File: src/rtl/led_flow_pkg.sv
// Shared encodings for the flowing-LED receive monitor: FSM state
// codes and the 2-bit fault codes reported on err_code_o.
package led_flow_pkg;

  typedef logic [1:0] state_t;

  localparam state_t ST_IDLE  = 2'd0;
  localparam state_t ST_TRACK = 2'd1;
  localparam state_t ST_FAULT = 2'd2;

  localparam logic [1:0] ERR_NONE    = 2'b00;
  localparam logic [1:0] ERR_ILLEGAL = 2'b01;
  localparam logic [1:0] ERR_STEP    = 2'b10;
  localparam logic [1:0] ERR_STALL   = 2'b11;

endpackage

File: src/rtl/led_onehot_dec.sv
// Combinational one-hot decoder for LED vectors. legal is high when
// exactly one bit of vec is set; idx is the index of that bit.
module led_onehot_dec #(
  parameter int WIDTH = 8
) (
  input  logic [WIDTH-1:0]         vec,
  output logic                     legal,
  output logic [$clog2(WIDTH)-1:0] idx
);

  localparam int IDX_W = $clog2(WIDTH);

  // Exactly one bit set: non-zero, and clearing the lowest set bit leaves zero.
  always_comb begin
    legal = (vec != '0) && ((vec & (vec - WIDTH'(1))) == '0);
  end

  // Index of the set bit; only meaningful when legal is high.
  // NOTE: every variable assigned in always_comb gets a default first so
  // no path leaves it unassigned, which would infer a latch.
  always_comb begin
    idx = '0;
    for (int i = 0; i < WIDTH; i++) begin
      if (vec[i]) idx = IDX_W'(i);
    end
  end

endmodule

File: src/rtl/led_flow_monitor.sv
// Receive-side observer for the flowing-LED bus. Locks onto the first
// legal one-hot sample, then checks every change is a single legal step,
// measures dwell per position and raises a sticky fault on violations.
// Build option: define LED_FLOW_PINGPONG_EN to accept steps in either
// direction without wrap-around; dir_o then tracks the last step.
module led_flow_monitor
  import led_flow_pkg::*;
#(
  parameter int WIDTH   = 8,
  parameter int DIR     = 0,
  parameter int TIMEOUT = 50000000,
  parameter int CNT_W   = 32
) (
  input  logic                     clk,
  input  logic                     rstn,
  input  logic [WIDTH-1:0]         led_i,
  input  logic                     clr_i,
  output logic                     valid_o,
  output logic [$clog2(WIDTH)-1:0] pos_o,
  output logic [15:0]              step_cnt_o,
  output logic [CNT_W-1:0]         dwell_o,
  output logic                     dir_o,
  output logic                     err_o,
  output logic [1:0]               err_code_o
);

  localparam int               IDX_W    = $clog2(WIDTH);
  localparam logic [IDX_W-1:0] POS_MAX  = IDX_W'(WIDTH - 1);
  // The stall fires on the sample that would bring the count to TIMEOUT.
  localparam logic [CNT_W-1:0] STALL_AT = CNT_W'(TIMEOUT - 1);

  state_t             state_q, state_d;
  logic [WIDTH-1:0]   led_q;
  logic               legal;
  logic [IDX_W-1:0]   idx;
  logic               change;
  logic [IDX_W-1:0]   pos_inc, pos_dec;
  logic               step_up, step_down, step_legal;
  logic               step_ok, fault_det;
  logic [1:0]         fault_code;
  logic [CNT_W-1:0]   dwell_cnt, cnt_d;
  logic [IDX_W-1:0]   pos_d;
  logic [15:0]        step_d;
  logic [CNT_W-1:0]   dwell_d;
  logic [1:0]         code_d;
  logic               dir_d;

  led_onehot_dec #(.WIDTH(WIDTH)) u_dec (
    .vec   (led_i),
    .legal (legal),
    .idx   (idx)
  );

  assign change = (led_i != led_q);

  // Neighbouring positions of the current one, with modulo-WIDTH wrap.
  always_comb begin
    pos_inc = (pos_o == POS_MAX) ? '0 : pos_o + 1'b1;
    pos_dec = (pos_o == '0) ? POS_MAX : pos_o - 1'b1;
  end

`ifdef LED_FLOW_PINGPONG_EN
  // Either neighbour is a legal step, but the ends do not wrap.
  always_comb begin
    step_up   = (pos_o != POS_MAX) && (idx == pos_inc);
    step_down = (pos_o != '0) && (idx == pos_dec);
  end
`else
  // Only the neighbour in the configured flow direction is legal.
  always_comb begin
    step_up   = (DIR == 0) && (idx == pos_inc);
    step_down = (DIR != 0) && (idx == pos_dec);
  end
`endif

  assign step_legal = step_up | step_down;

  // Classify the current sample while tracking: good step, fault, or hold.
  always_comb begin
    step_ok    = 1'b0;
    fault_det  = 1'b0;
    fault_code = ERR_NONE;
    if (change) begin
      if (!legal) begin
        fault_det  = 1'b1;
        fault_code = ERR_ILLEGAL;
      end else if (step_legal) begin
        step_ok = 1'b1;
      end else begin
        fault_det  = 1'b1;
        fault_code = ERR_STEP;
      end
    end else if (dwell_cnt == STALL_AT) begin
      fault_det  = 1'b1;
      fault_code = ERR_STALL;
    end
  end

  // State register.
  // NOTE: sequential state uses non-blocking assignments so every flop
  // samples the pre-edge values regardless of statement order.
  always_ff @(posedge clk or negedge rstn) begin
    if (!rstn) state_q <= ST_IDLE;
    else       state_q <= state_d;
  end

  // Next-state logic; a clear always wins and forces a fresh relock.
  always_comb begin
    state_d = state_q;
    if (clr_i) begin
      state_d = ST_IDLE;
    end else begin
      case (state_q)
        ST_IDLE:  if (legal) state_d = ST_TRACK;
        ST_TRACK: if (fault_det) state_d = ST_FAULT;
        ST_FAULT: state_d = ST_FAULT;
        default:  state_d = ST_IDLE;
      endcase
    end
  end

  // Next values of the registered outputs and the dwell counter.
  always_comb begin
    pos_d   = pos_o;
    step_d  = step_cnt_o;
    dwell_d = dwell_o;
    cnt_d   = dwell_cnt;
    code_d  = err_code_o;
    dir_d   = dir_o;
    if (clr_i) begin
      cnt_d  = '0;
      code_d = ERR_NONE;
    end else begin
      case (state_q)
        ST_IDLE: begin
          if (legal) begin
            pos_d  = idx;
            step_d = '0;
            cnt_d  = CNT_W'(1);
          end
        end
        ST_TRACK: begin
          if (fault_det) begin
            code_d = fault_code;
          end else if (step_ok) begin
            pos_d   = idx;
            step_d  = step_cnt_o + 16'd1;
            dwell_d = dwell_cnt;
            cnt_d   = CNT_W'(1);
`ifdef LED_FLOW_PINGPONG_EN
            dir_d   = step_down;
`endif
          end else begin
            cnt_d = dwell_cnt + CNT_W'(1);
          end
        end
        default: ;
      endcase
    end
  end

  // Output and datapath registers; FAULT freezes pos, step count and dwell.
  always_ff @(posedge clk or negedge rstn) begin
    if (!rstn) begin
      led_q      <= '0;
      dwell_cnt  <= '0;
      valid_o    <= 1'b0;
      pos_o      <= '0;
      step_cnt_o <= '0;
      dwell_o    <= '0;
      dir_o      <= 1'(DIR);
      err_o      <= 1'b0;
      err_code_o <= ERR_NONE;
    end else begin
      led_q      <= led_i;
      dwell_cnt  <= cnt_d;
      valid_o    <= (state_d == ST_TRACK);
      pos_o      <= pos_d;
      step_cnt_o <= step_d;
      dwell_o    <= dwell_d;
      dir_o      <= dir_d;
      err_o      <= (state_d == ST_FAULT);
      err_code_o <= code_d;
    end
  end

endmodule

File: config.mk
export PLATFORM = ihp-sg13g2
export DESIGN_NAME = led_flow_monitor
export DESIGN_NICKNAME = d
export VERILOG_FILES = /design/src/rtl/led_flow_pkg.sv /design/src/rtl/led_onehot_dec.sv /design/src/rtl/led_flow_monitor.sv
export SDC_FILE = /design/constraint.sdc
export NUM_CORES = 1
export LEC_CHECK = 0
export ABC_CLOCK_PERIOD_IN_PS = 3900
export BUFFER_PORTS_ARGS = -buffer_cell sg13g2_buf_2
export CORE_UTILIZATION = 55
export CTS_CLUSTER_DIAMETER = 100
export DETAILED_ROUTE_END_ITERATION = 10
export HOLD_SLACK_MARGIN = 0.02
export PLACE_DENSITY = 0.88
export SYNTH_ARGS = -nofsm -noshare
export SYNTH_HDL_FRONTEND = slang
export SYNTH_SLANG_ARGS = --single-unit
File: constraint.sdc
create_clock -name clk -period 3.9 [get_ports clk]
set_clock_uncertainty 0.2 [all_clocks]
set_input_delay 0.78 -clock clk [delete_from_list [all_inputs] [get_ports clk]]
set_output_delay 0.78 -clock clk [all_outputs]
set_load 0.1 [all_outputs]
# Yosys cells after proc, flatten, opt, wreduce, memory -nomap -nowiden
# Cells that the tools add are included.
# word_totals
regBits,97
inputBits,11
wordCells,80
# classes
n_addsub,4
n_eq_ne,13
muxes,39
n_bitwise,3
reduce_logical,12
# op_table
op,n
32-bit 2-to-1 mux,4
32-bit one-hot mux with 2 select lines,1
16-bit 2-to-1 mux,3
"32-bit by 1-bit adder with 32-bit output, second input constant",1
"32-bit by 26-bit equality test with 1-bit output, second input constant",1
16-bit one-hot mux with 2 select lines,1
2-bit 2-to-1 mux,12
3-bit 2-to-1 mux,8
"16-bit by 1-bit adder with 16-bit output, second input constant",1
8-bit bitwise AND,1
8-bit zero test,1
1-bit 2-to-1 mux,8
8-bit != test,1
8-bit nonzero test,1
"8-bit by 1-bit subtractor with 8-bit output, second input constant",1
"2-bit != test, second input constant",3
"3-bit != test, second input constant",2
2-bit one-hot mux with 3 select lines,1
3-bit one-hot mux with 2 select lines,1
2-bit nonzero test,3
5-bit AND reduction,1
"2-bit by 1-bit equality test with 1-bit output, second input constant",2
"2-bit equality test, second input constant",2
4-bit AND reduction,1
9 further kinds,10

# Logic depth before layout (Yosys ltp)
# Gate-level depths: netlist of run 1.
# depth
ltp_word,15
ltp_mapped,13
ltp_nobuf,8

# By module
# From an unflattened synthesis of run 1, not the netlist that was laid out.
# hier_totals
cells_unflattened,509
hier_area_um2,9039.3
# by_module_without_submodules
module,instances,cells_each,area_per_inst_um2,seq_area_each_um2
led_flow_monitor,1,486,8827.1,4653.9
led_onehot_dec,1,23,212.2,0.0

# Least setup slack after synthesis of run 1
# OpenSTA, ideal clock, no wires.
# synth_path
path_kind,input port to flip-flop
startpoint,input port led_i[2]
endpoint,register step_cnt_o[11]
t_arrival_ns,2.188
required_ns,3.560
slack_ns,1.371
stages,13
n_path_buf,5
path_cell_list,buf_8 -> or4_1 -> buf_4 -> nor4_1 -> nor4_2 -> a221oi_1 -> nand4_1 -> buf_4 -> and2_1 -> buf_2 -> buf_4 -> o21ai_1 -> o21ai_1
# synth_via
elab_chain_len,12
elab_cells_between_ends,23
cone_classes,1 x add/sub; 5 x eq/ne; 12 x mux; 1 x bitwise; 4 x reduce/logical
# synth_rtl
item,line,source
start: declaration,led_flow_monitor.sv:16,"input logic [WIDTH-1:0] led_i,"
branches (longest 11 deep; another with 8-bit by 1-bit subtractor with 8-bit output),-,
5-bit AND reduction (no line) *,-,
end signal: assignment,led_flow_monitor.sv:179,step_cnt_o <= step_d;
end: declaration,led_flow_monitor.sv:20,"output logic [15:0] step_cnt_o,"
# Every way passes the cells marked *.
# A chain may end at the register's enable or synchronous reset.

# Final worst setup path of run 1
# layout_path
startpoint,input port led_i[3]
endpoint,register dwell_o[7]
# layout_via
elab_chain_len,11
elab_cells_between_ends,20
cone_classes,1 x add/sub; 2 x eq/ne; 11 x mux; 2 x bitwise; 4 x reduce/logical
# layout_rtl
item,line,source
branches (longest 10 deep; another with 8-bit by 1-bit subtractor with 8-bit output),-,
4-bit AND reduction (no line) *,-,
end signal: assignment,led_flow_monitor.sv:180,dwell_o <= dwell_d;
end: declaration,led_flow_monitor.sv:21,"output logic [CNT_W-1:0] dwell_o,"
# Marks and branches as above.

==> results of run 1 <==
-- worst max-delay path, delay by kind of cell --
kind,cells,cell delay (ns)
and+or+nand+nor,4,1.02
buffers and inverters,4,0.62
AOI/OAI and AO/OA,1,0.26
muxes,1,0.16
-- metal layers --
metal   global-route usage [%]  up-vias
Metal2                    22.2     1785
Metal1                       -     1956
Metal4                   0.191        0
Metal3                    12.4      152
Metal5                       0        -
-- power groups by stage --
stage / sequential [W] / clock (W) / combinational [W]
5_1_grt: 0.00134 / 0.000586 / 0.000130
3_5_place_dp: 0.00135 / 0 / 0.000119
3_3_place_gp: 0.00135 / 0 / 0.000116
4_1_cts: 0.00134 / 0.000547 / 0.000120
6_report: 0.00134 / 0.000541 / 0.000120
2_1_floorplan: 0.00138 / 0 / 0.0000512
-- cell usage after synthesis --
library cell	number	area, sq um
nor2b_1	13	118
nor3_1	13	118
nand2b_1	13	118
a221oi_1	2	29.0
nand2_1	33	240
and3_1	7	88.9
buf_4	9	131
and2_1	14	127
nand3b_1	8	102
a21oi_1	24	218
nor4_2	2	43.5
a22oi_1	6	65.1
nand4_1	9	98.0
inv_1	11	59.9
buf_16	1	45.4
buf_8	1	23.6
o21ai_1	65	590
nand3_1	8	72.6
or4_1	7	102
buf_1	15	109
nor4_1	5	54.4
and4_1	7	102
dfrbpq_1	95	4650
buf_2	14	127
nor2_2	1	10.9
xnor2_1	12	174
or3_1	12	152
nor2_1	26	189
xor2_1	1	14.5
or2_1	3	27.2
mux2_1	29	526
a21o_1	21	267
tielo	1	7.26
-- state kept, by name (all words and copies together) (netlist names) --
signal      flops
dwell_cnt      32
dwell_o        32
step_cnt_o     16
led_q           8
pos_o           3
err_code_o      2
err_o           1
state_q         1
-- final cells by class --
type	instances	share of cell area (%)
flip-flops and latches	95	48.3
repair buffers	104	9.14
inverters	11	0.621
multi-input cells	341	37.8
clock inverters	1	0.0564
tie cells	1	0.0752
clock buffers	17	4.06
-- cells by family (layout without fill, tap and decap cells) --
group,count (synthesis),in the layout,share of synthesized area (%)
compound gates,118,118,13.3
xor+xnor,13,13,2.14
buf+inv,51,133,5.63
flops,95,95,52.9
mux,29,29,5.98
other cells,1,1,0.0825
simple gates,181,181,20.0
-- how the worst max path moves through the flow --
stage / start / endpoint / slack (ns)
CTS: led_i[3] / dwell_o[7]$_DFFE_PN0P_ / 1.12
finish: led_i[3] / dwell_o[7]$_DFFE_PN0P_ / 1.09
global route: led_i[3] / dwell_o[8]$_DFFE_PN0P_ / 0.97
floorplan: led_i[2] / step_cnt_o[11]$_DFFE_PN0P_ / 1.37
detailed placement: led_i[3] / dwell_o[7]$_DFFE_PN0P_ / 0.77
global placement: led_i[3] / dwell_o[8]$_DFFE_PN0P_ / 0.90
-- per-stage QoR --
step,hold slack (ns),area [sq um]
6_report,0.0870,9650
4_1_cts,0.0890,9650
3_3_place_gp,0.0755,9250
3_5_place_dp,0.0829,9250
2_1_floorplan,0.0919,8800
5_1_grt,0.111,9650
==> impl_metrics.toml, run 1 <==
[outcome]
outcome = "complete, but fails checks"
failed_checks = "fanout limit"

[setup_path]
endpoint_kind = "flop"
critical_path_class = "input port to flop"
r2r-start = "dwell_cnt[14]$_DFFE_PN0P_"
crit_fanout = 8
r2r-end = "dwell_cnt[17]$_DFFE_PN0P_"
cp.required_ns = 3.92
r2r_cells = 10
critical_path.max_stage_delay_ns = 0.42
path_cells = "buf_2 -> or4_1 -> nor4_1 -> nor4_2 -> a221oi_1 -> nand4_1 -> buf_1 -> buf_4 -> buf_1 -> mux2_1"
crit_path_frequent_cell = "buf_1"
worst_setup_path_start_kind = "input port"
reg2reg_slack_ns = 1.49
slowest_stage = "nand4_1"
crit_arrival_ns = 2.83

[timing]
fin_crit_ns = 2.81
relSlewSlack_pct = 83.8
fanout_violations = 1
finalSetupViolations = 0
hold_viol = 0
final.setup.tns_ns = 0
setup_slack_ns = 1.09
tightestPinTransition_ns = 0.407
fmax_mhz = 356
rsz0062_at_grt = "false"
slew_viol_final = 0
fin_crit_sh_pct = 72.0

[placed_design]
dp_hpwl_microns = 12000
io_buffers = 65
place_congestion = 0.509
dpl.cell_count = 552
dp_slack_ns = 0.766

[hold_path]
holdCritStartpoint = "dwell_o[31]$_DFFE_PN0P_"
holdPathEnd = "dwell_o[31]$_DFFE_PN0P_"
min_path_cells = 2
min_path_type = "flop to flop"

[job]
drv_cap = 0

[detailed_routing]
viasPerCell = 6.83
dr.pass1.iters = 4
avgRoutedWirePerCell_microns = 27.3
wl_metal3_microns = 6520
wl_metal4_microns = 777
drt_iter0_drc = 258
maxUsedRoutingLayer = "Metal4"
drcViolationCount = 0
ant_nets = 0
finalWirelength_microns = 15500
num_vias = 3893
metal2_length_microns = 8250

[clock_tree]
cts.sinks = 95
postCtsSetupRepairBufs = 0
cts_resized = 0
cts_hold_buffers = 0
cts_tree = "built"
htree_levels = 4
cts_buffer_depth = 2
cts_root_buffer = "buf_4"
clock_latency_ns = 0.34
clk_pin_slew_ns = 0.03
cts_buffers = 17

[global_route]
antenna_found_initial = 0
overflow = 0
grt_pass1_vias = 3869
track_usage_pct = 8.41
grt_max_degree = 17
grt_pass1_wl_microns = 25500

[yosys]
ys_types = 33
ys_seq_area_share_pct = 52.9
synth_cells = 488
ys_seq_elements = 95
syn_area_sq_um = 8800
synth_nets = 499
yosysWarnings = 1
postSynthAreaPerCell_sq_um = 18.0

[final_layout]
fin_nets = 582
diodes = 0
syn2layout_area_growth_pct = 9.59
regArea_sq_um = 4650
final_util_pct = 61.3
final_cell_mix = "95 x dfrbpq_1, 66 x buf_2, 65 x o21ai_1, 37 x buf_1, 33 x nand2_1"
layout-drive-gt1-share_pct = 15.3
fill_cells = 786
multi_input_area_sq_um = 3650
fin_cells = 570
final_common_cell = "dfrbpq_1"

[power]
combPwrFrac_pct = 6.0
seqPwrFrac_pct = 66.9
power_density_nw_per_um2 = 207
leakagePower_nw = 438
finalPower_w = 0.00200
pwr-share-clk_pct = 27.1
ir_drop_uv = 2850
p_sw_share_pct = 16.1
switchingPower_w = 0.000322
p_int_w = 0.00168

[die]
io_pins = 67
die_h_microns = 162
fp.coreArea_sq_um = 15700
dieArea_sq_um = 26100
die_w_microns = 162
initial_utilization_pct = 55.9
fp-row-count = 33
taps = 0
Power figures use the tool's default switching activity.
==> run 2, diff against run 1 <==
ABC_AREA = 1   (was default)
ABC_CLOCK_PERIOD_IN_PS = 2620   (was 3900)
clock period = 2.62 ns   (was 3.9 ns; I/O delays follow)
==> impl_metrics.toml, run 2 <==
[outcome]
outcome = "complete, but fails checks"
failed_checks = "fanout limit"

[final_layout]
final_cell_mix = "96 x nand2_1, 95 x dfrbpq_1, 69 x buf_2, 59 x inv_1, 57 x nor2_1"
top_regs = "dwell_cnt (32), dwell_o (32), step_cnt_o (16)"
fin_area_sq_um = 9460
diodes = 0
layout-drive-gt1-share_pct = 18.9
fin_nets = 642
fill_cells = 726
final_common_cell = "nand2_1"
syn2layout_area_growth_pct = 13.2
fin_cells = 630

[global_route]
grt_max_degree = 17
grt_pass1_wl_microns = 24600
overflow = 0
antenna_found_initial = 0
grt_pass1_vias = 3935
track_usage_pct = 8.55

[timing]
finalSetupViolations = 0
fin_crit_ns = 2.27
rsz0062_at_grt = "false"
final.setup.tns_ns = 0
fin_crit_sh_pct = 86.5
slew_viol_final = 0
fmax_mhz = 441
fanout_violations = 1
relSlewSlack_pct = 90.4
tightestPinTransition_ns = 0.241
hold_viol = 0

[power]
leakagePower_nw = 390
finalPower_w = 0.00309
power_density_nw_per_um2 = 327
ir_drop_uv = 5220

[placed_design]
io_buffers = 65
dpl.cell_count = 612
place_congestion = 0.471
place_area_sq_um = 9060
dp_hpwl_microns = 11900

[yosys]
synth_nets = 537
postSynthAreaPerCell_sq_um = 15.9
ys_seq_area_share_pct = 55.7
yosysMostFrequentCell = "nand2_1"
syn_area_sq_um = 8360
ys_types = 30
synthTopCellsByCount = "96 x nand2_1, 95 x dfrbpq_1, 58 x inv_1"
synth_area_leaders = "dfrbpq_1 56%, nand2_1 8.3%, nor2_1 5.0%, o21ai_1 4.6%, a21oi_1 4.1%"
synth_top_area_share_pct = 55.7
synthFlopType = "dfrbpq_1"
synth.largest_area_cell = "dfrbpq_1"
yosysWarnings = 1
ys_seq_elements = 95
synth_cells = 526

[setup_path]
crit_fanout = 8
crit_arrival_ns = 2.28
cp.required_ns = 2.64
critical_path_class = "flop to flop"
endpoint_kind = "flop"
worst_setup_path_start_kind = "flop"

[die]
fp.coreArea_sq_um = 14900
initial_utilization_pct = 56.2
dieArea_sq_um = 25000
io_pins = 67
fp-row-count = 32
die_w_microns = 158
die_h_microns = 158
taps = 0

[detailed_routing]
drt_iter0_drc = 248
finalWirelength_microns = 15200
drcViolationCount = 0
ant_nets = 0
viasPerCell = 6.22
avgRoutedWirePerCell_microns = 24.2
dr.pass1.iters = 4
num_vias = 3918

[clock_tree]
cts.sinks = 95
cts_hold_buffers = 0
htree_levels = 4
clock_latency_ns = 0.34
cts_tree = "built"
cts_resized = 0
clk_pin_slew_ns = 0.04
cts_buffer_depth = 2
postCtsSetupRepairBufs = 0
cts_buffers = 17
cts_root_buffer = "buf_4"

[job]
drv_cap = 0

[hold_path]
min_path_type = "flop to flop"
run 2: routing by layer:
layer   part of all wire, %  global-route usage (%)  wire length (microns)  vias to the layer above
Metal3                   42                    12.5                   6390                      109
Metal1                    -                       -                      -                     2005
Metal2                   54                    22.6                   8240                     1802
Metal5                0.026                       0                      4                        -
Metal4                  3.9                   0.183                    591                        2
run 2: metrics by stage:
stage / worst slack (ns) / hold WS, ns / utilization [%]
finish: 0.354 / 0.0908 / 63.7
CTS: 0.393 / 0.0797 / 63.7
global placement: 0.232 / 0.0809 / 61.0
floorplan: 0.470 / 0.0745 / -
global route: 0.115 / 0.0672 / 63.7
detailed placement: 0.0885 / 0.0835 / 61.0
run 2: area by class of cell:
cell class                      instances  area (sq um)  share of cell area [%]
Multi-Input combinational cell        354          3190                    33.7
Clock buffer                           17           392                    4.14
Inverter                               60           330                    3.49
Sequential cell                        95          4650                    49.2
Clock inverter                          1          5.44                  0.0575
Timing Repair Buffer                  102           880                    9.30
Tie cell                                1          7.26                  0.0767
run 2: cell families (layout without fill, tap and decap cells):
kind of cell,after synthesis,count (layout),share of synthesized area (%)
AOI/OAI and AO/OA,83,83,9.16
xor gates and xnor gates,10,10,1.74
muxes,8,8,1.74
buffers and inverters,76,180,5.99
DFF,95,95,55.7
other,1,1,0.0869
and+or+nand+nor,253,253,25.6
run 2: worst paths after layout:
check                      slack [ns]  cells after the start                   endpoint                      start
setup / recovery                 0.35                     13  dwell_cnt[13]$_DFFE_PN0P_  dwell_cnt[11]$_DFFE_PN0P_
hold / removal                   0.09                      2    dwell_o[16]$_DFFE_PN0P_    dwell_o[16]$_DFFE_PN0P_
setup reg to reg                 0.35                     13  dwell_cnt[13]$_DFFE_PN0P_  dwell_cnt[11]$_DFFE_PN0P_
hold reg to reg                  0.09                      2    dwell_o[16]$_DFFE_PN0P_    dwell_o[16]$_DFFE_PN0P_
max in group asynchronous        1.37                      4    dwell_o[24]$_DFFE_PN0P_                       rstn
min in group asynchronous        0.22                      1    dwell_o[16]$_DFFE_PN0P_                       rstn
run 2: worst max-delay path: stages, from the launching register on:
cell	delay (ns)
dfrbpq_1	0.19
inv_1	0.09
nand4_1	0.20
nor3_1	0.14
nand4_1	0.22
nand2_1	0.13
nand3_1	0.21
nand2_2	0.06
nand2_2	0.12
nand2b_1	0.14
inv_2	0.08
buf_1	0.16
a21oi_1	0.09
nor2b_1	0.11
run 2: power by group:
part	total [W]	internal (W)	switching, W
sequential	0.00202	0.00200	0.0000162
combinational	0.000269	0.0000582	0.000211
clock	0.000809	0.000462	0.000346
==> run 3, diff against run 2 <==
MAX_ROUTING_LAYER = Metal4   (was default)
==> impl_metrics.toml, run 3 (same netlist as run 2, synthesis figures left out) <==
[final_layout]
diodes = 0
fill_cells = 726
final_common_cell = "nand2_1"
layout-drive-gt1-share_pct = 18.9
syn2layout_area_growth_pct = 13.2
top_regs = "dwell_cnt (32), dwell_o (32), step_cnt_o (16)"
fin_nets = 642
final_cell_mix = "96 x nand2_1, 95 x dfrbpq_1, 69 x buf_2, 59 x inv_1, 57 x nor2_1"

[global_route]
grt_pass1_vias = 3960
gr-usage-metal3_pct = 12.5
grt_busiest_layer = "Metal2"
grtUsagemetal2_pct = 22.6
antenna_found_initial = 0
overflow = 0
grt_pass1_wl_microns = 24700
grt_use_metal4_pct = 0.183
grt_max_degree = 17
track_usage_pct = 11.9

[placed_design]
io_buffers = 65
place_congestion = 0.584
dp_hpwl_microns = 11900

[clock_tree]
cts_buffer_depth = 2
clock_latency_ns = 0.34
cts.sinks = 95
htree_levels = 4
cts_tree = "built"
cts_root_buffer = "buf_4"
postCtsSetupRepairBufs = 0
clk_pin_slew_ns = 0.04
cts_buffers = 17
cts_hold_buffers = 0
cts_resized = 0

[timing]
finalSetupViolations = 0
tightestPinTransition_ns = 0.241
relSlewSlack_pct = 90.4
fin_crit_ns = 2.25
fin_crit_sh_pct = 85.9
final.setup.tns_ns = 0
slew_viol_final = 0
fanout_violations = 1
hold_viol = 0
rsz0062_at_grt = "false"
fmax_mhz = 444

[die]
initial_utilization_pct = 56.2
die_w_microns = 158
taps = 0
die_h_microns = 158
io_pins = 67
fp.coreArea_sq_um = 14900
fp-row-count = 32
dieArea_sq_um = 25000

[setup_path]
r2r_cells = 13
worst_setup_path_start_kind = "flop"
endpoint_kind = "flop"
crit_fanout = 8
critical_path_class = "flop to flop"
r2r-end = "dwell_cnt[13]$_DFFE_PN0P_"
cp.required_ns = 2.64
reg2reg_slack_ns = 0.37
crit_arrival_ns = 2.27
r2r-start = "dwell_cnt[11]$_DFFE_PN0P_"

[power]
power_density_nw_per_um2 = 327
leakagePower_nw = 390
combPwrFrac_pct = 8.7
p_sw_share_pct = 18.4
ir_drop_uv = 5180
finalPower_w = 0.00309
switchingPower_w = 0.000570
p_int_w = 0.00252
seqPwrFrac_pct = 65.2
pwr-share-clk_pct = 26.0

[detailed_routing]
viasPerCell = 6.25
avgRoutedWirePerCell_microns = 24.1
finalWirelength_microns = 15200
drcViolationCount = 0
num_vias = 3937
ant_nets = 0
drt_iter0_drc = 275
dr.pass1.iters = 4

[outcome]
failed_checks = "fanout limit"
outcome = "complete, but fails checks"

[hold_path]
holdPathEnd = "dwell_o[12]$_DFFE_PN0P_"
min_path_type = "flop to flop"
min_path_cells = 2
holdCritStartpoint = "dwell_o[12]$_DFFE_PN0P_"

[job]
drv_cap = 0
run 3: worst max-delay path by stage:
stage          cells past startpoint  slack (ns)                       from                          to
2_1_floorplan                     16        0.47  step_cnt_o[1]$_DFFE_PN0P_  step_cnt_o[15]$_DFFE_PN0P_
3_3_place_gp                      17        0.23                   led_i[1]   dwell_cnt[29]$_DFFE_PN0P_
3_5_place_dp                      17        0.09                   led_i[1]   dwell_cnt[29]$_DFFE_PN0P_
4_1_cts                           13        0.39  dwell_cnt[14]$_DFFE_PN0P_   dwell_cnt[13]$_DFFE_PN0P_
5_1_grt                           13        0.12  dwell_cnt[10]$_DFFE_PN0P_   dwell_cnt[13]$_DFFE_PN0P_
6_report                          13        0.37  dwell_cnt[11]$_DFFE_PN0P_   dwell_cnt[13]$_DFFE_PN0P_
run 3: per-stage QoR:
stage | hold slack [ns] | setup slack [ns] | cell area [sq um] | instances | utilization (%)
2_1_floorplan | 0.0745 | 0.470 | 8360 | 526 | -
3_3_place_gp | 0.0809 | 0.232 | 9060 | 612 | 61.0
3_5_place_dp | 0.0835 | 0.0885 | 9060 | 612 | 61.0
4_1_cts | 0.0797 | 0.393 | 9460 | 630 | 63.7
5_1_grt | 0.0659 | 0.115 | 9460 | 630 | 63.7
6_report | 0.0912 | 0.369 | 9460 | 630 | 63.7
run 3: metal layers:
| metal | vias to the layer above | routed length [microns] |
|---|---|---|
| Metal2 | 1810 | 8160 |
| Metal3 | 126 | 6390 |
| Metal1 | 2001 | - |
| Metal4 | 0 | 664 |
| Metal5 | - | 0 |
run 3: cell type report:
| type | count | area [sq um] | share of cell area, % |
|---|---|---|---|
| clock buffers | 17 | 392 | 4.14 |
| repair buffers | 102 | 880 | 9.30 |
| flip-flops and latches | 95 | 4650 | 49.2 |
| multi-input cells | 354 | 3190 | 33.7 |
| inverters | 60 | 330 | 3.49 |
| clock inverters | 1 | 5.44 | 0.0575 |
| tie cells | 1 | 7.26 | 0.0767 |
run 3: critical path, stage by stage, from the launching register on:
cell and delay [ns]:
dfrbpq_1 0.19, inv_1 0.09, nand4_1 0.20, nor3_1 0.15
nand4_1 0.21, nand2_1 0.13, nand3_1 0.21, nand2_2 0.06
nand2_2 0.12, nand2b_1 0.14, inv_2 0.08, buf_1 0.15
a21oi_1 0.09, nor2b_1 0.11
run 3: power groups by stage:
stage | registers, W | logic, W | clock network, W
detailed placement | 0.00204 | 0.000268 | 0
global placement | 0.00204 | 0.000263 | 0
CTS | 0.00202 | 0.000269 | 0.000824
finish | 0.00202 | 0.000269 | 0.000805
global route | 0.00202 | 0.000286 | 0.000873
floorplan | 0.00216 | 0.0000756 | 0
